This run uses the ASAP7 PDK with modified .lib files. The gates' delay, capacitance and power values were changed, so the results differ from those of the original ASAP7. The other PDK files (.lef, .gds, wire RC) are unchanged.

[src/rtl/lcd_pkg.sv]
// Shared definitions for the LCD refresh block.
// Holds the HD44780 command bytes, the line geometry, and the state encodings
// of the top sequencer and the byte writer. It also holds a helper that maps
// an init step to its command byte.
package lcd_pkg;

  localparam logic [7:0] CMD_FUNC_SET = 8'h38; // 8-bit bus, 2 lines, 5x8 font
  localparam logic [7:0] CMD_DISP_ON  = 8'h0C; // display on, cursor off
  localparam logic [7:0] CMD_CLEAR    = 8'h01; // clear display (slow command)
  localparam logic [7:0] CMD_ENTRY    = 8'h06; // increment, no shift
  localparam logic [7:0] CMD_LINE1    = 8'h80; // DDRAM address 0x00
  localparam logic [7:0] CMD_LINE2    = 8'hC0; // DDRAM address 0x40
  localparam logic [7:0] CHAR_BLANK   = 8'h20;
  localparam int         LINE_LEN     = 16;

  typedef enum logic [2:0] {
    ST_POWERUP,   // kick off the power-up wait
    ST_PWR_WAIT,  // waiting for the power-up delay
    ST_INIT,      // init command in flight
    ST_LINE_CMD,  // line address command in flight
    ST_FETCH,     // present position to RAM
    ST_RDWAIT,    // RAM registers the read
    ST_LATCH,     // hand RAM data to the writer
    ST_CHAR       // character transfer in flight
  } lcd_state_e;

  typedef enum logic [2:0] {
    WR_IDLE,
    WR_WAIT,
    WR_SETUP,
    WR_PULSE,
    WR_HOLD
  } wr_state_e;

  function automatic logic [7:0] init_cmd(input logic [1:0] idx);
    case (idx)
      2'd0:    return CMD_FUNC_SET;
      2'd1:    return CMD_DISP_ON;
      2'd2:    return CMD_CLEAR;
      default: return CMD_ENTRY;
    endcase
  endfunction

endpackage

[src/rtl/lcd_byte_writer.sv]
// HD44780 byte transfer engine: SETUP (1 cycle) -> PULSE (EN_CYCLES, en=1)
// -> HOLD (CMD_CYCLES, or CLEAR_CYCLES when long_wait). rs/data are captured
// on start and held until the next start.
// It also provides a plain timed wait (wait_start), so that one down-counter
// times every delay in the block, including the power-up delay.
// Ports:
//   clock, reset (async, active low)
//   start, rs, byte_in, long_wait : launch a transfer (accepted when idle or
//                                   in the final wait/hold cycle)
//   wait_start                    : launch a POWERUP_CYCLES wait
//   done                          : 1-cycle pulse in the last wait/hold cycle
//   lcd_data, lcd_rs, lcd_en      : LCD pins
module lcd_byte_writer
  import lcd_pkg::*;
#(
  parameter int POWERUP_CYCLES = 1000000,
  parameter int EN_CYCLES      = 25,
  parameter int CMD_CYCLES     = 2500,
  parameter int CLEAR_CYCLES   = 100000
) (
  input  logic       clock,
  input  logic       reset,
  input  logic       start,
  input  logic       wait_start,
  input  logic       rs,
  input  logic [7:0] byte_in,
  input  logic       long_wait,
  output logic       done,
  output logic [7:0] lcd_data,
  output logic       lcd_rs,
  output logic       lcd_en
);

  localparam int MAX_A   = (POWERUP_CYCLES > CLEAR_CYCLES) ? POWERUP_CYCLES : CLEAR_CYCLES;
  localparam int MAX_B   = (EN_CYCLES > CMD_CYCLES) ? EN_CYCLES : CMD_CYCLES;
  localparam int MAX_CYC = (MAX_A > MAX_B) ? MAX_A : MAX_B;
  localparam int CNT_W   = $clog2(MAX_CYC + 1);

  wr_state_e        state_q, state_d;
  logic [CNT_W-1:0] cnt_q, cnt_d;
  logic [7:0]       data_q, data_d;
  logic             rs_q, rs_d;
  logic             long_q, long_d;
  logic             en_q, en_d;
  logic             idle;

  always_comb begin
    state_d = state_q;
    cnt_d   = cnt_q;
    data_d  = data_q;
    rs_d    = rs_q;
    long_d  = long_q;
    done    = 1'b0;
    idle    = 1'b0;
    unique case (state_q)
      WR_IDLE: idle = 1'b1;
      WR_WAIT, WR_HOLD: begin
        if (cnt_q == '0) begin
          done = 1'b1;
          idle = 1'b1;
        end else begin
          cnt_d = cnt_q - CNT_W'(1);
        end
      end
      WR_SETUP: begin
        state_d = WR_PULSE;
        cnt_d   = CNT_W'(EN_CYCLES - 1);
      end
      WR_PULSE: begin
        if (cnt_q == '0) begin
          state_d = WR_HOLD;
          cnt_d   = long_q ? CNT_W'(CLEAR_CYCLES - 1) : CNT_W'(CMD_CYCLES - 1);
        end else begin
          cnt_d = cnt_q - CNT_W'(1);
        end
      end
      default: state_d = WR_IDLE;
    endcase
    // Accepting a new request in the last hold cycle keeps back-to-back
    // commands at exactly 1 + EN_CYCLES + hold cycles each.
    if (idle) begin
      state_d = WR_IDLE;
      if (start) begin
        state_d = WR_SETUP;
        data_d  = byte_in;
        rs_d    = rs;
        long_d  = long_wait;
      end else if (wait_start) begin
        state_d = WR_WAIT;
        cnt_d   = CNT_W'(POWERUP_CYCLES - 1);
      end
    end
    en_d = (state_d == WR_PULSE);
  end

  always_ff @(posedge clock or negedge reset) begin
    if (!reset) begin
      state_q <= WR_IDLE;
      cnt_q   <= '0;
      data_q  <= 8'h00;
      rs_q    <= 1'b0;
      long_q  <= 1'b0;
      en_q    <= 1'b0;
    end else begin
      state_q <= state_d;
      cnt_q   <= cnt_d;
      data_q  <= data_d;
      rs_q    <= rs_d;
      long_q  <= long_d;
      en_q    <= en_d;
    end
  end

  assign lcd_data = data_q;
  assign lcd_rs   = rs_q;
  assign lcd_en   = en_q;

endmodule

[src/rtl/lcd_refresh.sv]
// 16x2 HD44780 refresher. After power-up init it endlessly copies the
// 32-entry character RAM to the display: positions 0-15 onto line 1 and
// 16-31 onto line 2.
// Ports:
//   clock, reset (async, active low); clock also clocks the RAM read port
//   lcdPosRead / dataRead : RAM read address / registered read data
//   lcd_data, lcd_rs, lcd_rw, lcd_en, lcd_on : LCD pins (write-only)
//   init_done  : high once init completes, until reset
//   frame_done : 1-cycle pulse after character 31's hold
module lcd_refresh
  import lcd_pkg::*;
#(
  parameter int DATA_WIDTH     = 8,
  parameter int BITS_SIZE      = 5,
  parameter int POWERUP_CYCLES = 1000000,
  parameter int EN_CYCLES      = 25,
  parameter int CMD_CYCLES     = 2500,
  parameter int CLEAR_CYCLES   = 100000
) (
  input  logic                  clock,
  input  logic                  reset,
  output logic [BITS_SIZE-1:0]  lcdPosRead,
  input  logic [DATA_WIDTH-1:0] dataRead,
  output logic [7:0]            lcd_data,
  output logic                  lcd_rs,
  output logic                  lcd_rw,
  output logic                  lcd_en,
  output logic                  lcd_on,
  output logic                  init_done,
  output logic                  frame_done
);

  localparam logic [BITS_SIZE-1:0] LINE1_LAST = BITS_SIZE'(LINE_LEN - 1);
  localparam logic [BITS_SIZE-1:0] FRAME_LAST = '1;

  lcd_state_e           state_q, state_d;
  logic [BITS_SIZE-1:0] pos_q, pos_d;
  logic [BITS_SIZE-1:0] addr_q, addr_d;
  logic [1:0]           idx_q, idx_d;
  logic                 init_done_q, init_done_d;
  logic                 frame_done_q, frame_done_d;
  logic                 on_q, on_d;

  logic       wr_start, wr_wait, wr_rs, wr_done, wr_long;
  logic [7:0] wr_byte;

  // Only the clear command needs the long settle time.
  assign wr_long = !wr_rs && (wr_byte == CMD_CLEAR);

  always_comb begin
    state_d      = state_q;
    pos_d        = pos_q;
    addr_d       = addr_q;
    idx_d        = idx_q;
    init_done_d  = init_done_q;
    frame_done_d = 1'b0;
    on_d         = 1'b1;
    wr_start     = 1'b0;
    wr_wait      = 1'b0;
    wr_rs        = 1'b0;
    wr_byte      = 8'h00;
    unique case (state_q)
      ST_POWERUP: begin
        wr_wait = 1'b1;
        state_d = ST_PWR_WAIT;
      end
      ST_PWR_WAIT: begin
        if (wr_done) begin
          wr_start = 1'b1;
          wr_byte  = init_cmd(2'd0);
          idx_d    = 2'd0;
          state_d  = ST_INIT;
        end
      end
      ST_INIT: begin
        if (wr_done) begin
          wr_start = 1'b1;
          if (idx_q == 2'd3) begin
            init_done_d = 1'b1;
            wr_byte     = CMD_LINE1;
            pos_d       = '0;
            state_d     = ST_LINE_CMD;
          end else begin
            idx_d   = idx_q + 2'd1;
            wr_byte = init_cmd(idx_q + 2'd1);
          end
        end
      end
      ST_LINE_CMD: begin
        if (wr_done) state_d = ST_FETCH;
      end
      ST_FETCH: begin
        addr_d  = pos_q;
        state_d = ST_RDWAIT;
      end
      ST_RDWAIT: state_d = ST_LATCH;
      ST_LATCH: begin
        // The writer captures the byte on this edge, so each character is
        // whatever the RAM held at its own read, not a frame snapshot.
        wr_start = 1'b1;
        wr_rs    = 1'b1;
        wr_byte  = dataRead;
        state_d  = ST_CHAR;
      end
      ST_CHAR: begin
        if (wr_done) begin
          pos_d = pos_q + BITS_SIZE'(1);
          if (pos_q == FRAME_LAST) begin
            frame_done_d = 1'b1;
            wr_start     = 1'b1;
            wr_byte      = CMD_LINE1;
            state_d      = ST_LINE_CMD;
          end else if (pos_q == LINE1_LAST) begin
            wr_start = 1'b1;
            wr_byte  = CMD_LINE2;
            state_d  = ST_LINE_CMD;
          end else begin
            state_d = ST_FETCH;
          end
        end
      end
      default: state_d = ST_POWERUP;
    endcase
  end

  always_ff @(posedge clock or negedge reset) begin
    if (!reset) begin
      state_q      <= ST_POWERUP;
      pos_q        <= '0;
      addr_q       <= '0;
      idx_q        <= 2'd0;
      init_done_q  <= 1'b0;
      frame_done_q <= 1'b0;
      on_q         <= 1'b0;
    end else begin
      state_q      <= state_d;
      pos_q        <= pos_d;
      addr_q       <= addr_d;
      idx_q        <= idx_d;
      init_done_q  <= init_done_d;
      frame_done_q <= frame_done_d;
      on_q         <= on_d;
    end
  end

  lcd_byte_writer #(
    .POWERUP_CYCLES(POWERUP_CYCLES),
    .EN_CYCLES     (EN_CYCLES),
    .CMD_CYCLES    (CMD_CYCLES),
    .CLEAR_CYCLES  (CLEAR_CYCLES)
  ) u_writer (
    .clock     (clock),
    .reset     (reset),
    .start     (wr_start),
    .wait_start(wr_wait),
    .rs        (wr_rs),
    .byte_in   (wr_byte),
    .long_wait (wr_long),
    .done      (wr_done),
    .lcd_data  (lcd_data),
    .lcd_rs    (lcd_rs),
    .lcd_en    (lcd_en)
  );

  assign lcdPosRead = addr_q;
  assign lcd_rw     = 1'b0;
  assign lcd_on     = on_q;
  assign init_done  = init_done_q;
  assign frame_done = frame_done_q;

endmodule

[config.mk]
export PLATFORM = asap7
export DESIGN_NAME = lcd_refresh
export DESIGN_NICKNAME = d
export VERILOG_FILES = /design/src/rtl/lcd_pkg.sv /design/src/rtl/lcd_byte_writer.sv /design/src/rtl/lcd_refresh.sv
export SDC_FILE = /design/constraint.sdc
export NUM_CORES = 1
export LEC_CHECK = 0
export ABC_AREA = 1
export BUFFER_PORTS_ARGS = -buffer_cell BUFx2_ASAP7_75t_R
export CAP_MARGIN = 30
export CORE_UTILIZATION = 25
export CORNER = TC
export CTS_CLUSTER_SIZE = 10
export DETAILED_ROUTE_END_ITERATION = 7
export GPL_ROUTABILITY_DRIVEN = 0
export PLACE_DENSITY = 0.43
export SLEW_MARGIN = 10
export SYNTH_ARGS = -nofsm -noshare
export SYNTH_HDL_FRONTEND = slang
export SYNTH_SLANG_ARGS = --single-unit
export TC_NLDM_LIB_FILES = /design/modified/asap7sc7p5t_AO_RVT_TT_nldm_211120.lib /design/modified/asap7sc7p5t_INVBUF_RVT_TT_nldm_220122.lib /design/modified/asap7sc7p5t_OA_RVT_TT_nldm_211120.lib /design/modified/asap7sc7p5t_SIMPLE_RVT_TT_nldm_211120.lib /design/modified/asap7sc7p5t_SEQ_RVT_TT_nldm_220123.lib
[constraint.sdc]
# times in ps, capacitances in fF
create_clock -name clock -period 350 [get_ports clock]
set_input_delay 35 -clock clock [delete_from_list [all_inputs] [get_ports clock]]
set_output_delay 35 -clock clock [all_outputs]
set_load 0.5 [all_outputs]
[asap7_excerpts/config.mk]
# Excerpt of asap7/config.mk
# A value set with ?= is a default, which the design's own settings replace.
export DONT_USE_CELLS          = *x1p*_ASAP7* *xp*_ASAP7*
export DONT_USE_CELLS          += SDF* ICG*
export IO_PLACER_H             ?= M4
export IO_PLACER_V             ?= M5
export PLACE_DENSITY ?= 0.60
export MIN_ROUTING_LAYER       ?= M2
export MIN_CLK_ROUTING_LAYER   ?= M4
export MAX_ROUTING_LAYER       ?= M7
[asap7_excerpts/tech.lef]
# Excerpt of asap7/lef/asap7_tech_1x_201209.lef
LAYER M1
  TYPE ROUTING ;
  DIRECTION VERTICAL ;
  PITCH 0.036 ;
  WIDTH 0.018 ;
END M1
LAYER M2
  TYPE ROUTING ;
  DIRECTION HORIZONTAL ;
  WIDTH 0.018 ;
  PITCH 0.045 0.036 ;
END M2
LAYER M3
  TYPE ROUTING ;
  DIRECTION VERTICAL ;
  PITCH 0.036 ;
  WIDTH 0.018 ;
END M3
LAYER M4
  TYPE ROUTING ;
  DIRECTION HORIZONTAL ;
  PITCH 0.048 ;
  WIDTH 0.024 ;
END M4
LAYER M5
  TYPE ROUTING ;
  DIRECTION VERTICAL ;
  PITCH 0.048 ;
  WIDTH 0.024 ;
END M5
LAYER M6
  TYPE ROUTING ;
  DIRECTION HORIZONTAL ;
  PITCH 0.064 ;
  WIDTH 0.032 ;
END M6
LAYER M7
  TYPE ROUTING ;
  DIRECTION VERTICAL ;
  PITCH 0.064 ;
  WIDTH 0.032 ;
  TYPE ROUTING ;
  DIRECTION VERTICAL ;
END M7
# Excerpt of asap7/lef/asap7sc7p5t_28_R_1x_220121a.lef
SITE asap7sc7p5t
  CLASS CORE ;
  SIZE 0.054 BY 0.270 ;
END asap7sc7p5t
[asap7_excerpts/setRC.tcl]
# Excerpt of asap7/setRC.tcl
# kohm/um and fF/um, for estimates until the routed wires are extracted.
set_layer_rc -layer M2 -resistance 4.62311E-02 -capacitance 1.84542E-01
set_layer_rc -layer M3 -resistance 3.63251E-02 -capacitance 1.53955E-01
set_layer_rc -layer M4 -resistance 2.03083E-02 -capacitance 1.89434E-01
set_layer_rc -layer M5 -resistance 1.93005E-02 -capacitance 1.71593E-01
set_layer_rc -layer M6 -resistance 1.18619E-02 -capacitance 1.76146E-01
set_layer_rc -layer M7 -resistance 1.25311E-02 -capacitance 1.47030E-01
set_wire_rc -signal -resistance 3.23151E-02 -capacitance 1.73323E-01
set_wire_rc -clock -resistance 5.13971E-02 -capacitance 1.44549E-01
[asap7_excerpts/modified/cells.lib]
/* Modified .lib (not the original ASAP7 values) */
/* Excerpt of the modified library that the flow read. Cells: for some kinds of gate, the type with
   the most instances after synthesis of run 1. Some cells of the worst setup path after layout of
   run 1 are included. Some of that path's arcs have their delay table, with only the index points
   near the path's slews and loads. Where several tables fit an arc's edges, the slowest sets its
   delay; tables that set no delay on this path are left out. Further tables are examples, with
   their first few index points only. Units and nominal conditions, the same in each file, are given
   once. Other cells, attributes and tables are omitted. */
/* /design/modified/asap7sc7p5t_AO_RVT_TT_nldm_211120.lib (modified) */
library (asap7sc7p5t_AO_RVT_TT_nldm_211120) {
  delay_model : table_lookup;
  capacitive_load_unit (1,ff);
  leakage_power_unit : "1pW";
  time_unit : "1ps";
  voltage_unit : "1V";
  nom_voltage : 0.7;
  lu_table_template (delay_template_7x7_x1) {
    variable_1 : input_net_transition;
    variable_2 : total_output_net_capacitance;
  }
  cell (AO21x1_ASAP7_75t_R) {
    area : 0.08748;
    leakage_power () {
      value : 223.253;
    }
    pin (Y) {
      direction : output;
      function : "(A1 * A2) + (B)";
      max_capacitance : 46.08;
      timing () {
        related_pin : "A1";
        timing_sense : positive_unate;
        timing_type : combinational;
        cell_rise (delay_template_7x7_x1) {
          index_1 ("5, 10");
          index_2 ("0.72, 1.44, 2.88");
          values ( \
            "11.6117, 13.8907, 18.032", \
            "12.3832, 14.6612, 18.7987" \
          );
        }
      }
    }
    pin (A1) {
      direction : input;
      capacitance : 0.589387;
    }
    pin (A2) {
      direction : input;
      capacitance : 0.604221;
    }
    pin (B) {
      direction : input;
      capacitance : 0.604981;
    }
  }
}
/* /design/modified/asap7sc7p5t_INVBUF_RVT_TT_nldm_220122.lib (modified) */
library (asap7sc7p5t_INVBUF_RVT_TT_nldm_211120) {
  lu_table_template (delay_template_7x7_x1) {
    variable_1 : input_net_transition;
    variable_2 : total_output_net_capacitance;
  }
  cell (BUFx3_ASAP7_75t_R) {
    area : 0.08748;
    leakage_power () {
      value : 272.166;
    }
    pin (Y) {
      direction : output;
      function : "A";
      max_capacitance : 92.16;
      timing () {
        related_pin : "A";
        timing_sense : positive_unate;
        timing_type : combinational;
        cell_rise (delay_template_7x7_x1) {
          index_1 ("5, 10");
          index_2 ("1.44, 2.88, 5.76");
          values ( \
            "11.1952, 12.9524, 16.0339", \
            "12.4888, 14.2373, 17.3169" \
          );
        }
      }
    }
    pin (A) {
      direction : input;
      capacitance : 0.705141;
    }
  }
  cell (INVx1_ASAP7_75t_R) {
    area : 0.04374;
    leakage_power () {
      value : 65.9949;
    }
    pin (Y) {
      direction : output;
      function : "!A";
      max_capacitance : 46.08;
      timing () {
        related_pin : "A";
        timing_sense : negative_unate;
        timing_type : combinational;
        cell_rise (delay_template_7x7_x1) {
          index_1 ("5, 10");
          index_2 ("0.72, 1.44");
          values ( \
            "4.69686, 6.69205", \
            "5.91556, 7.89881" \
          );
        }
      }
    }
    pin (A) {
      direction : input;
      capacitance : 0.52074;
    }
  }
}
/* /design/modified/asap7sc7p5t_OA_RVT_TT_nldm_211120.lib (modified) */
library (asap7sc7p5t_OA_RVT_TT_nldm_211120) {
  lu_table_template (delay_template_7x7_x1) {
    variable_1 : input_net_transition;
    variable_2 : total_output_net_capacitance;
  }
  power_lut_template (power_template_7x7_x1) {
    variable_1 : input_transition_time;
    variable_2 : total_output_net_capacitance;
  }
  cell (OAI21x1_ASAP7_75t_R) {
    area : 0.11664;
    leakage_power () {
      value : 267.562;
    }
    pin (Y) {
      direction : output;
      function : "(!A1 * !A2) + (!B)";
      max_capacitance : 46.08;
      timing () {
        related_pin : "B";
        timing_sense : negative_unate;
        timing_type : combinational;
        when : "(!A1 * A2)";
        cell_rise (delay_template_7x7_x1) {
          index_1 ("10, 20");
          index_2 ("0.72, 1.44, 2.88");
          values ( \
            "4.10537, 4.9817, 6.55625", \
            "5.43262, 6.62931, 8.57968" \
          );
        }
      }
      internal_power () {
        related_pin : "B";
        when : "(!A1 * A2)";
        rise_power (power_template_7x7_x1) {
          index_1 ("5, 10");
          index_2 ("0.72, 1.44, 2.88");
          values ( \
            "0.479423, 0.484572, 0.492846", \
            "0.465458, 0.474784, 0.478173" \
          );
        }
      }
    }
    pin (A1) {
      direction : input;
      capacitance : 0.878796;
    }
    pin (A2) {
      direction : input;
      capacitance : 0.752473;
    }
    pin (B) {
      direction : input;
      capacitance : 0.988045;
    }
  }
}
/* /design/modified/asap7sc7p5t_SIMPLE_RVT_TT_nldm_211120.lib (modified) */
library (asap7sc7p5t_SIMPLE_RVT_TT_nldm_211120) {
  lu_table_template (delay_template_7x7_x1) {
    variable_1 : input_net_transition;
    variable_2 : total_output_net_capacitance;
  }
  power_lut_template (power_template_7x7_x1) {
    variable_1 : input_transition_time;
    variable_2 : total_output_net_capacitance;
  }
  cell (AND3x1_ASAP7_75t_R) {
    area : 0.08748;
    leakage_power () {
      value : 188.421;
    }
    pin (Y) {
      direction : output;
      function : "(A * B * C)";
      max_capacitance : 46.08;
      timing () {
        related_pin : "A";
        timing_sense : positive_unate;
        timing_type : combinational;
        cell_rise (delay_template_7x7_x1) {
          index_1 ("5, 10, 20");
          index_2 ("0.72, 1.44");
          values ( \
            "13.1419, 15.4114", \
            "13.9194, 16.2172", \
            "15.6391, 17.8708" \
          );
        }
      }
    }
    pin (A) {
      direction : input;
      capacitance : 0.595653;
    }
    pin (B) {
      direction : input;
      capacitance : 0.558545;
    }
    pin (C) {
      direction : input;
      capacitance : 0.557813;
    }
  }
  cell (NAND2x1_ASAP7_75t_R) {
    area : 0.08748;
    leakage_power () {
      value : 117.694;
    }
    pin (Y) {
      direction : output;
      function : "(!A) + (!B)";
      max_capacitance : 46.08;
      timing () {
        related_pin : "B";
        timing_sense : negative_unate;
        timing_type : combinational;
        cell_fall (delay_template_7x7_x1) {
          index_1 ("40, 80, 160, 320");
          index_2 ("0.72, 1.44");
          values ( \
            "7.74222, 10.1395", \
            "9.58866, 12.8327", \
            "11.5621, 15.9724", \
            "12.9617, 19.0511" \
          );
        }
      }
      internal_power () {
        related_pin : "B";
        rise_power (power_template_7x7_x1) {
          index_1 ("5, 10, 20");
          index_2 ("0.72, 1.44, 2.88");
          values ( \
            "0.250125, 0.260074, 0.268133", \
            "0.240284, 0.24808, 0.257097", \
            "0.23055, 0.236482, 0.245466" \
          );
        }
      }
    }
    pin (A) {
      direction : input;
      capacitance : 0.871361;
    }
    pin (B) {
      direction : input;
      capacitance : 0.871491;
    }
  }
  cell (NOR2x1_ASAP7_75t_R) {
    area : 0.08748;
    leakage_power () {
      value : 157.561;
    }
    pin (Y) {
      direction : output;
      function : "(!A * !B)";
      max_capacitance : 46.08;
      timing () {
        related_pin : "B";
        timing_sense : negative_unate;
        timing_type : combinational;
        cell_fall (delay_template_7x7_x1) {
          index_1 ("20, 40, 80");
          index_2 ("1.44, 2.88");
          values ( \
            "9.64217, 12.9136", \
            "12.7234, 17.0328", \
            "16.8743, 22.8179" \
          );
        }
      }
    }
    pin (A) {
      direction : input;
      capacitance : 1.16158;
    }
    pin (B) {
      direction : input;
      capacitance : 1.17993;
    }
  }
  cell (NOR2x2_ASAP7_75t_R) {
    area : 0.1458;
    pin (Y) {
      direction : output;
      function : "(!A * !B)";
      max_capacitance : 92.16;
      timing () {
        related_pin : "A";
        timing_sense : negative_unate;
        timing_type : combinational;
        cell_fall (delay_template_7x7_x1) {
          index_1 ("10, 20, 40");
          index_2 ("1.44, 2.88, 5.76, 11.52");
          values ( \
            "6.79101, 8.38884, 11.5207, 17.6968", \
            "8.83122, 10.6769, 13.8225, 19.9657", \
            "11.7345, 14.2417, 18.196, 24.5645" \
          );
        }
      }
    }
    pin (A) {
      direction : input;
      capacitance : 2.23972;
    }
    pin (B) {
      direction : input;
      capacitance : 2.37896;
    }
  }
  cell (OR3x1_ASAP7_75t_R) {
    area : 0.08748;
    leakage_power () {
      value : 167.937;
    }
    pin (Y) {
      direction : output;
      function : "(A) + (B) + (C)";
      max_capacitance : 46.08;
      timing () {
        related_pin : "A";
        timing_sense : positive_unate;
        timing_type : combinational;
        cell_rise (delay_template_7x7_x1) {
          index_1 ("5, 10, 20");
          index_2 ("0.72, 1.44");
          values ( \
            "9.31329, 11.4555", \
            "10.4863, 12.6244", \
            "12.4988, 14.6421" \
          );
        }
      }
    }
    pin (A) {
      direction : input;
      capacitance : 0.680235;
    }
    pin (B) {
      direction : input;
      capacitance : 0.636021;
    }
    pin (C) {
      direction : input;
      capacitance : 0.63635;
    }
  }
  cell (TIEHIx1_ASAP7_75t_R) {
    area : 0.04374;
    leakage_power () {
      value : 1.27141;
    }
    pin (H) {
      direction : output;
      function : "1";
    }
  }
  cell (XOR2x2_ASAP7_75t_R) {
    area : 0.16038;
    leakage_power () {
      value : 260.832;
    }
    pin (Y) {
      direction : output;
      function : "(A * !B) + (!A * B)";
      max_capacitance : 92.16;
      timing () {
        related_pin : "A";
        timing_sense : positive_unate;
        timing_type : combinational;
        when : "!B";
        cell_rise (delay_template_7x7_x1) {
          index_1 ("5, 10");
          index_2 ("1.44, 2.88");
          values ( \
            "18.5898, 21.7426", \
            "19.5633, 22.7139" \
          );
        }
      }
    }
    pin (A) {
      direction : input;
      capacitance : 0.939254;
    }
    pin (B) {
      direction : input;
      capacitance : 0.991472;
    }
  }
}
/* /design/modified/asap7sc7p5t_SEQ_RVT_TT_nldm_220123.lib (modified) */
library (asap7sc7p5t_SEQ_RVT_TT_nldm_220123) {
  lu_table_template (delay_template_7x7) {
    variable_1 : input_net_transition;
    variable_2 : total_output_net_capacitance;
  }
  power_lut_template (passive_power_template_7x1) {
    variable_1 : input_transition_time;
  }
  cell (DFFASRHQNx1_ASAP7_75t_R) {
    area : 0.37908;
    leakage_power () {
      value : 314.525;
    }
    pin (QN) {
      direction : output;
      function : "IQN";
      max_capacitance : 46.08;
      timing () {
        related_pin : "CLK";
        timing_sense : non_unate;
        timing_type : rising_edge;
        cell_fall (delay_template_7x7) {
          index_1 ("20, 40");
          index_2 ("2.88, 5.76");
          values ( \
            "52.0605, 61.7311", \
            "56.1412, 65.8148" \
          );
        }
      }
    }
    pin (CLK) {
      direction : input;
      capacitance : 0.439754;
      internal_power () {
        when : "(!D * !RESETN * !SETN * !QN)";
        rise_power (passive_power_template_7x1) {
          index_1 ("5, 10");
          values ( \
            "0.283035, 0.279954" \
          );
        }
      }
    }
    pin (D) {
      direction : input;
      capacitance : 0.533595;
    }
    pin (RESETN) {
      direction : input;
      capacitance : 0.7028;
    }
    pin (SETN) {
      direction : input;
      capacitance : 1.02548;
    }
    ff (IQN,IQNN) {
      clear : "!SETN";
      clocked_on : "CLK";
      next_state : "!D";
      preset : "!RESETN";
    }
  }
}
Results with the modified .lib:
; ---- Word level (Yosys, flattened, before mapping)
; Cells that the tools add are included.
[word_totals]
register_bits = 52
out_inout_bits = 19
wordCells = 105
[op_classes]
n_addsub = 3
eq_ne = 24
muxes = 49
reduce_logical = 16
[op_table]
columns = op, n
row1 = 20-bit 2-to-1 mux, 5
row2 = 20-bit case mux with 3 select lines, 1
row3 = 8-bit 2-to-1 mux, 5
row4 = 8-bit case mux with 4 select lines, 1
row5 = 3-bit 2-to-1 mux, 10
row6 = 3-bit case mux with 8 select lines, 1
row7 = 20-bit zero test, 1
row8 = 20-bit by 1-bit subtractor with 20-bit output (second input constant), 1
row9 = 6-bit case mux with 3 select lines, 1
row10 = 17-bit 2-to-1 mux, 1
row11 = 3-bit by 2-bit == test with 1-bit output (second input constant), 5
row12 = 3-bit == test (second input constant), 5
row13 = 5-bit 2-to-1 mux, 3
row14 = 1-bit 2-to-1 mux, 12
row15 = 5-bit case mux with 2 select lines, 1
row16 = 3-bit case mux with 3 select lines, 1
row17 = 8-bit by 1-bit == test with 1-bit output (second input constant), 1
row18 = 2-bit by 1-bit inequality test with 1-bit output (second input constant), 4
row19 = 4-bit AND reduction, 2
row20 = 3-bit by 1-bit == test with 1-bit output (second input constant), 2
row21 = 3-bit zero test, 2
row22 = 2-bit 2-to-1 mux, 3
row23 = 6-bit 2-to-1 mux, 1
row24 = 5-bit by 1-bit adder with 5-bit output (second input constant), 1
row25 = 18 further kinds, 22

; ---- Longest topological paths before layout
; Gate-level depths: netlist of run 1.
[logic_depth]
ltp_word = 8
ltp_mapped = 11
depth_no_buf = 11

; ---- Cells and area by module
; Synthesis of run 1 repeated with hierarchy kept, for this count alone.
[unflattened]
cells_unflattened = 463
hier_area_um2 = 57.489
[modules_own_cells]
columns = mod, instances, cells_per_inst, area_per_inst_um2
row1 = lcd_byte_writer, 1, 307, 37.048
row2 = lcd_refresh, 1, 156, 20.441

; ---- Least setup slack after synthesis of run 1
; No wires, ideal clock.
[synth_path]
path_type = reg2reg
from = reg u_writer.cnt_q[0]
to = reg u_writer.cnt_q[13]
setup_ps = 13.0
t_arrival_ps = 179.3
required_time_ps = 337.0
setup_slack_ps = 157.6
stages_incl_launch_ff = 10
path_buffers = 1
synth_period_minus_slack_ps = 192.4
path_cell_list = DFFASRHQNx1 NAND2x2 NOR2x2 NAND2x2 NOR2x2 NAND3x2 NAND2x2 NAND2x2 BUFx6f OA21x2
[synth_via]
elab_chain_cells = 7
word_cells_on_any_way = 14
classes_between = add/sub (1) / mux (12) / reduce/logical (1)
[synth_lines]
columns = element, line_no
row1 = "start, declared", lcd_byte_writer.sv:40  ; logic [CNT_W-1:0] cnt_q, cnt_d;
row2 = "start signal, assigned", lcd_byte_writer.sv:106  ; cnt_q <= cnt_d;
row3 = "parallel branches: the longest is 6 deep, another holds 20-bit by 1-bit subtractor with 20-bit output", --
row4 = 20-bit 2-to-1 mux (*), lcd_byte_writer.sv:81  ; if (idle) begin
row5 = named net u_writer.cnt_d[13], lcd_byte_writer.sv:40
; Mark *: on every way through the listed nets, which the timed path passes.
; A chain may end at the register's enable or synchronous reset.

; ---- Worst setup path in the final report of run 1
[layout_path]
from = reg u_writer.cnt_q[0]
to = reg u_writer.data_q[3] (netlist: u_writer.lcd_data[3])
[layout_via]
elab_chain_cells = 6
word_cells_on_any_way = 12
classes_between = mux (10) / reduce/logical (2)
[layout_lines]
columns = element, line_no
row1 = 20-bit zero test (*), lcd_byte_writer.sv:58  ; if (cnt_q == '0) begin
row2 = 1-bit 2-to-1 mux (*), lcd_byte_writer.sv:58
row3 = 1-bit 2-to-1 mux, lcd_byte_writer.sv:55  ; unique case (state_q)
row4 = 1-bit 2-to-1 mux (on tied branches), "lcd_refresh.sv:68, lcd_refresh.sv:76, lcd_refresh.sv:106"
row5 = 1-bit case mux with 3 select lines, lcd_refresh.sv:62  ; unique case (state_q)
row6 = 2-bit AND reduction (no source line), --
row7 = "end signal, assigned", lcd_byte_writer.sv:107  ; data_q <= data_d;
row8 = "end, declared", lcd_byte_writer.sv:41  ; logic [7:0] data_q, data_d;
; Every way passes the cells marked *; elsewhere a longest branch is shown, timed or not.

; ---- Cells and area after synthesis of run 1, for the excerpt's cell types
[synth_cells_by_type]
columns = cell, n, area_um2
row1 = INVx1, 83, 3.630
row2 = NAND2x1, 71, 6.211
row3 = OAI21x1, 63, 7.348
row4 = DFFASRHQNx1, 52, 19.712
row5 = NOR2x1, 25, 2.187
row6 = AO21x1, 19, 1.662
row7 = AND3x1, 16, 1.400
row8 = OR3x1, 11, 0.962
row9 = BUFx3, 4, 0.350
row10 = XOR2x2, 3, 0.481
row11 = NOR2x2, 3, 0.437
row12 = TIEHIx1, 1, 0.044
row13 = other types (21), 67, 8.194
row14 = total, 418, 52.619

; ---- Worst setup path after layout of run 1, arc by arc
; Extracted parasitics: loads include the wires, and delays are computed at the effective capacitance, not at the whole load.
[layout_path_start]
path_type = reg2reg
launch_clock_arrival_ps = 43.9
[layout_arcs]
columns = cell, arc, edges, input_wire_delay_ps, input_slew_ps, fanout, output_load_fF, cell_delay_ps, out_arrival_ps
row1 = DFFASRHQNx1, CLK->QN, rise->fall, 0.0, 22.6, 5, 5.62, 61.5, 105.4
row2 = NAND2x2, A->Y, fall->rise, 0.5, 41.3, 2, 3.53, 16.2, 122.1
row3 = NOR2x2, A->Y, rise->fall, 0.3, 17.4, 6, 6.35, 13.6, 136.0
row4 = NAND2x2, A->Y, fall->rise, 0.5, 18.8, 4, 4.89, 13.3, 149.7
row5 = NOR2x2, A->Y, rise->fall, 0.4, 17.9, 3, 4.63, 11.8, 162.0
row6 = NAND3x2, A->Y, fall->rise, 0.6, 15.1, 12, 12.19, 20.6, 183.3
row7 = NOR2x1, B->Y, rise->fall, 1.7, 42.2, 2, 2.06, 14.8, 199.7
row8 = OAI21x1, A1->Y, fall->rise, 0.1, 16.1, 20, 21.20, 47.8, 247.6
row9 = NAND2x1, B->Y, rise->fall, 5.5, 109.6, 1, 1.15, 12.5, 265.6
row10 = OAI21x1, B->Y, fall->rise, 0.1, 16.6, 1, 0.63, 4.8, 270.6
[layout_capture]
t_arrival_ps = 270.6
required_time_ps = 380.5
setup_slack_ps = 109.9

Results with the modified .lib:
==> results of run 1 <==
==> cell families after synthesis <==
group,count (synthesis),share of synthesized area
and+or+nand+nor,157,0.290
AOI/OAI and AO/OA,101,0.216
buffers and inverters,101,0.102
DFF,52,0.375
xor gates and xnor gates,5,0.0152
other,2,0.00166
==> final timing paths <==
check,from,endpoint,depth (start not counted)
max,u_writer.cnt_q[0]$_DFF_PN0_,u_writer.lcd_data[3]$_DFFE_PN0P_,9
min,dataRead[2],u_writer.lcd_data[2]$_DFFE_PN0P_,5
max reg2reg,u_writer.cnt_q[0]$_DFF_PN0_,u_writer.lcd_data[3]$_DFFE_PN0P_,9
min reg2reg,init_done$_DFFE_PN0P_,init_done$_DFFE_PN0P_,1
max in group asynchronous,reset,lcdPosRead[1]$_DFFE_PN0P_,1
min in group asynchronous,reset,u_writer.cnt_q[6]$_DFF_PN0_,1
==> per-layer routing <==
| layer | up-vias | wire length (µm) |
|---|---|---|
| M1 | 1397 | - |
| M7 | - | 0 |
| M3 | 88 | 487 |
| M5 | 0 | 24 |
| M2 | 1950 | 447 |
| M4 | 22 | 40 |
| M6 | 0 | 0 |
==> report_power, final <==
part	total, µW	internal, µW	switching, µW
Combinational	9.86	1.68	8.12
Clock	120	58.9	60.9
Sequential	123	123	0.0378
Total	253	184	69.1
==> layout make-up <==
type	instances	share of cell area
clock buffer	6	0.0159
clock inverter	2	0.00220
inverter	90	0.0679
multi-input combinational	263	0.460
sequential	52	0.330
tap	106	0.0518
tie	54	0.0396
timing repair buffer	27	0.0330
==> cells in the mapped netlist (4+ instances only) <==
master,n
INVx2,6
BUFx3,4
NOR2x1,25
AND2x2,9
AND3x1,16
OR3x1,11
OAI21x1,63
NAND3x1,10
AOI21x1,8
OAI22x1,5
OA21x2,4
INVx1,83
NAND2x2,6
AO21x1,19
DFFASRHQNx1,52
NAND2x1,71
==> flip-flops by register name (all words and copies together) (netlist names) <==
register           count
u_writer.cnt_q        20
u_writer.lcd_data      8
lcdPosRead             5
pos_q                  5
state_q                3
u_writer.state_q       3
idx_q                  2
frame_done             1
init_done              1
lcd_on                 1
u_writer.lcd_en        1
u_writer.lcd_rs        1
u_writer.long_q        1
==> per-stage QoR <==
step	hold slack (ps)	worst slack [ps]	cells	total power, µW	utilization
6_report	6.64	110	600	253	0.288
5_1_grt	4.40	98.0	600	262	0.288
4_1_cts	5.10	111	600	257	0.288
3_5_place_dp	37.3	112	592	137	0.283
3_3_place_gp	38.4	116	592	137	0.283
2_1_floorplan	19.8	158	470	132	-
==> critical path: stages (launching register included) <==
cell and delay [ps]:
DFFASRHQNx1 62, NAND2x2 16, NOR2x2 14, NAND2x2 13
NOR2x2 12, NAND3x2 21, NOR2x1 15, OAI21x1 48
NAND2x1 12, OAI21x1 5
==> run summary, run 1 <==
H-tree levels: 2
iteration-0 DRC count of the detailed router: 87
via count: 3457
most frequent cells in the layout: INVx1, NAND2x1, OAI21x1
Mapped Area: 52.6 µm²
fin. max-slew vios: 0
CTS hold repair buffers: 0
area leader, netlist: DFFASRHQNx1
share of cells above drive strength 1: 0.146
register area: 19.7 µm²
Via density: 5.76
Crit Path Class: flip-flop to flip-flop
M4 track demand over resource: 0.0145
mean area per synthesized cell: 0.126 µm²
# Post-CTS Setup Buffers: 0
fillcell total: 1000
Final period util: 0.686
final HPWL from detailed placement: 748 µm
clock sink count: 52
Worst Skew: 3.57 ps
Synth Register Bits: 52
Routed Antenna Nets: 0
area occupied by multi-input gates: 27.5 µm²
R2R Setup Slk: 110 ps
M3 Resource Use GR: 0.0916
Die H: 16.5 µm
outcome: complete, no violations
CTS clk-pin slew, worst paths: 23 ps
largest cells by area after synthesis: DFFASRHQNx1, OAI21x1, NAND2x1
slew margin rel.: 0.449
Setup TNS: 0 ps
IO Count: 29
die area: 272 µm²
final hold violations: 0
RSZ-0062 raised after global routing: false
Placed Area: 58.6 µm²
CP Data Arrival Time: 271 ps
M2 Usage GRT: 0.113
endpoint class of the critical path: flip-flop
Leak: 0.0754 µW
drt wl/cell: 1.67 µm
ANT cells: 0
Post-CTS Resized: 0
startpoint types: flip-flop
Core Footprint: 207 µm²
Root Buffer: BUFx4
Worst Max-Slew Pin Slew: 176 ps
vias in the first global route: 3319
minimum clock period: 240 ps
Worst Path Required: 381 ps
maximum clock path buffer count: 2
row count: 53
area share of the largest cell type after synthesis: 0.375
Area Growth Syn to Fin: 13.5%
gr usage total: 0.0474
worst skew pair latency: 44 ps
drt total wl: 999 µm
DRC errors left: 0
# setup viols final: 0
Final Cell Area: 59.7 µm²
pin count of the biggest net entering global routing: 53
Cell Pwr Density: 4240 nW/µm²
gr busiest metal: M2
ys async rst share: 1.00
CTS tree: built
Worst Hold Class: primary input to flip-flop
Buffers on Ports: 27
Max FO, Critical Path: 20
DIE WIDTH: 16.5 µm
Most used DFF post-synth: DFFASRHQNx1
most common cell after layout, fill and taps aside: INVx1
Netlist cell types: 33
Max Clk Rate: 4160 MHz
synthesized instance count: 418
CTS buffer count: 5
peak supply drop: 1860 µV
GRT overflow: 0
Nets: 503
Detailed Routing Iterations Pass 1: 4
maxcap violations: 0
first-pass GRT wire length: 1.64 mm
YS warnings: 1
Initial Util: 0.254
register area share after synthesis: 0.375
Power figures use the tool's default switching activity.
==> run 2: changes to the inputs <==
--- a/config.mk
+++ b/config.mk
@@ -13,7 +13,7 @@
 export CTS_CLUSTER_SIZE = 10
 export DETAILED_ROUTE_END_ITERATION = 7
 export GPL_ROUTABILITY_DRIVEN = 0
-export PLACE_DENSITY = 0.43
+export PLACE_DENSITY = 0.44
 export SLEW_MARGIN = 10
 export SYNTH_ARGS = -nofsm -noshare
 export SYNTH_HDL_FRONTEND = slang
==> constraint.sdc (replaced) <==
# times in ps, capacitances in fF
create_clock -name clock -period 200 [get_ports clock]
set_input_delay 20 -clock clock [delete_from_list [all_inputs] [get_ports clock]]
set_output_delay 20 -clock clock [all_outputs]
set_load 0.5 [all_outputs]
Results with the modified .lib:
==> run 2 against run 1 <==
  * Worst setup slack got worse by 100 ps
  * Via count is 4.3% higher
  * Clock power increased by 51%
  * Largest power group unchanged
==> run summary, run 2 (same netlist as run 1, synthesis figures left out) <==
pin count of the biggest net entering global routing: 29 (-45%)
row count: 53 (unchanged)
CP bufs+invs: 2 (+2)
final HPWL from detailed placement: 807 µm (+7.8%)
startpoint types: flip-flop
Buffers on Ports: 27 (unchanged)
DIE WIDTH: 16.5 µm (unchanged)
Die H: 16.5 µm (unchanged)
worst skew pair latency: 45 ps (about the same)
CTS buffer count: 5 (unchanged)
via count: 3607 (+4.3%)
maximum clock path buffer count: 2 (unchanged)
CP Data Arrival Time: 224 ps (-47 ps)
die area: 272 µm² (unchanged)
Clk pwr share: 0.434 (-0.040)
slew margin rel.: 0.690 (+0.241)
Setup TNS: 0 ps (unchanged)
share of cells above drive strength 1: 0.212 (+0.0663)
CTS clk-pin slew, worst paths: 22 ps (about the same)
fin. max-slew vios: 0 (unchanged)
outcome: complete, no violations
Area Growth Syn to Fin: 20.8%
Worst Skew: 3.92 ps (+0.346 ps)
gr usage total: 0.0480 (+0.000626)
crit-path cells: INVx2 -> OR3x2 -> NAND2x2 -> NAND3x2 -> NAND2x2 -> NAND2x2 -> BUFx3 -> NAND3x1
M4 track demand over resource: 0.0163 (+0.00176)
iteration-0 DRC count of the detailed router: 43 (-51%)
final cell count without fillers: 639 (+6.5%)
Max Clk Rate: 5200 MHz (+25%)
Crit-path slowest cell: DFFASRHQNx1
Largest stage delay, worst path: 49 ps (-12 ps)
drt total wl: 1.01 mm (+0.70%)
clock sink count: 52 (unchanged)
Worst Hold Class: primary input to async pin
M3 Resource Use GR: 0.0959 (+0.00438)
Nets: 542 (+7.8%)
endpoint class of the critical path: flip-flop
final hold violations: 0 (unchanged)
Flop pwr share: 0.517 (+0.030)
Worst Max-Slew Pin Slew: 99.1 ps (-77.3 ps)
GRT overflow: 0 (unchanged)
CP delay by family, top: simple AND/OR/NAND/NOR gates
Routed Antenna Nets: 0 (unchanged)
M2 Usage GRT: 0.112 (-0.00156)
Initial Util: 0.254 (unchanged)
Worst Path Required: 231 ps (-149 ps)
Cell Pwr Density: 6560 nW/µm² (+55%)
Max FO, Critical Path: 11 (-45%)
P_int: 294 µW (+60%)
cell count after placement: 619 (+4.6%)
Root Buffer: BUFx4
DRC errors left: 0 (unchanged)
CTS tree: built
IO Count: 29 (unchanged)
Comb pwr share: 0.049 (+0.010)
Leak: 0.0853 µW (+13%)
Crit Path Class: flip-flop to flip-flop
number of flip-flops in the largest register: 20 (unchanged)
ANT cells: 0 (unchanged)
switching share of total power: 0.294 (+0.0210)
DR WL M3: 500 µm (+2.7%)
Detailed Routing Iterations Pass 1: 2 (-2)
WL M4: 57 µm (+43%)
Via density: 5.64 (-2.0%)
gr busiest metal: M2
most frequent cells in the layout: INVx1, NAND2x1, OAI21x1
most frequent CP cell: NAND2x2
H-tree levels: 2 (unchanged)
vias in the first global route: 3481 (+4.9%)
drt wl/cell: 1.57 µm (-5.4%)
M2 wire length: 428 µm (-4.3%)
maxcap violations: 0 (unchanged)
Core Footprint: 207 µm² (unchanged)
RSZ-0062 raised after global routing: false
Psw: 123 µW (+78%)
most common cell after layout, fill and taps aside: INVx1
# setup viols final: 0 (unchanged)
most flop-heavy register: u_writer.cnt_q
Final period util: 0.962 (+0.276)
first-pass GRT wire length: 1.66 mm (+1.6%)
minimum clock period: 192 ps (-47.7 ps)
peak supply drop: 2470 µV (+33%)
==> run 2: changes by cell type in the layout (fill, tap and decap cells not counted), moves of 2 or more <==
| cell | before | now |
|---|---|---|
| BUFx3 | 0 | 26 |
| CKINVDCx5p33 | 0 | 2 |
| BUFx2 | 27 | 35 |
| BUFx6f | 0 | 5 |
==> run 2: cell type report <==
type	count	area (µm²)
timing repair buffer	66	5.55
inverter	90	4.05
tie	54	2.36
sequential	52	19.7
clock inverter	2	0.642
clock buffer	6	0.685
multi-input combinational	263	27.5
fill	1015	144
tap	106	3.09
==> run 2: power by group through the flow <==
stage	Sequential (µW)	Clock (µW)	Combinational [µW]
floorplan	223	0	7.80
CTS	216	187	20.8
finish	216	181	20.6
global placement	223	0	18.1
detailed placement	223	0	18.1
global route	215	196	22.5
==> run 2: path summary, 6_finish.rpt <==
path                                               endpoint                           from  cells after the start  slack (ps)
max in group asynchronous  u_writer.lcd_data[7]$_DFFE_PN0P_                          reset                      3         143
min in group clock         u_writer.lcd_data[6]$_DFFE_PN0P_                    dataRead[6]                      6           4
hold / removal                  u_writer.cnt_q[6]$_DFF_PN0_                          reset                      2           1
hold reg to reg                       init_done$_DFFE_PN0P_          init_done$_DFFE_PN0P_                      1          35
setup / recovery                u_writer.cnt_q[4]$_DFF_PN0_  u_writer.state_q[0]$_DFF_PN0_                      8           8
setup reg to reg                u_writer.cnt_q[4]$_DFF_PN0_  u_writer.state_q[0]$_DFF_PN0_                      8           8
==> run 2: stage by stage <==
stage	hold WS (ps)	area (µm²)	setup WS [ps]	power, µW	util
finish	0.991	63.6	7.65	417	0.307
global route	1.93	63.6	0.0295	434	0.307
CTS	2.07	63.2	5.66	423	0.305
detailed placement	35.9	61.3	8.88	241	0.296
global placement	36.7	61.3	8.97	241	0.296
floorplan	4.76	54.9	7.63	230	-
==> run 2: layer usage <==
| layer | share of wire | vias to the layer above |
|---|---|---|
| M7 | 0 | - |
| M6 | 0 | 0 |
| M5 | 0.019 | 0 |
| M4 | 0.057 | 20 |
| M3 | 0.50 | 95 |
| M2 | 0.43 | 2016 |
| M1 | - | 1476 |
==> run 2: timing repair <==
action,4_1_cts,5_1_grt
resized for setup,0,1
setup buffers,0,4
endpoints found under the setup margin,0,10
hold buffers,8,0
endpoints found under the hold margin,34,0
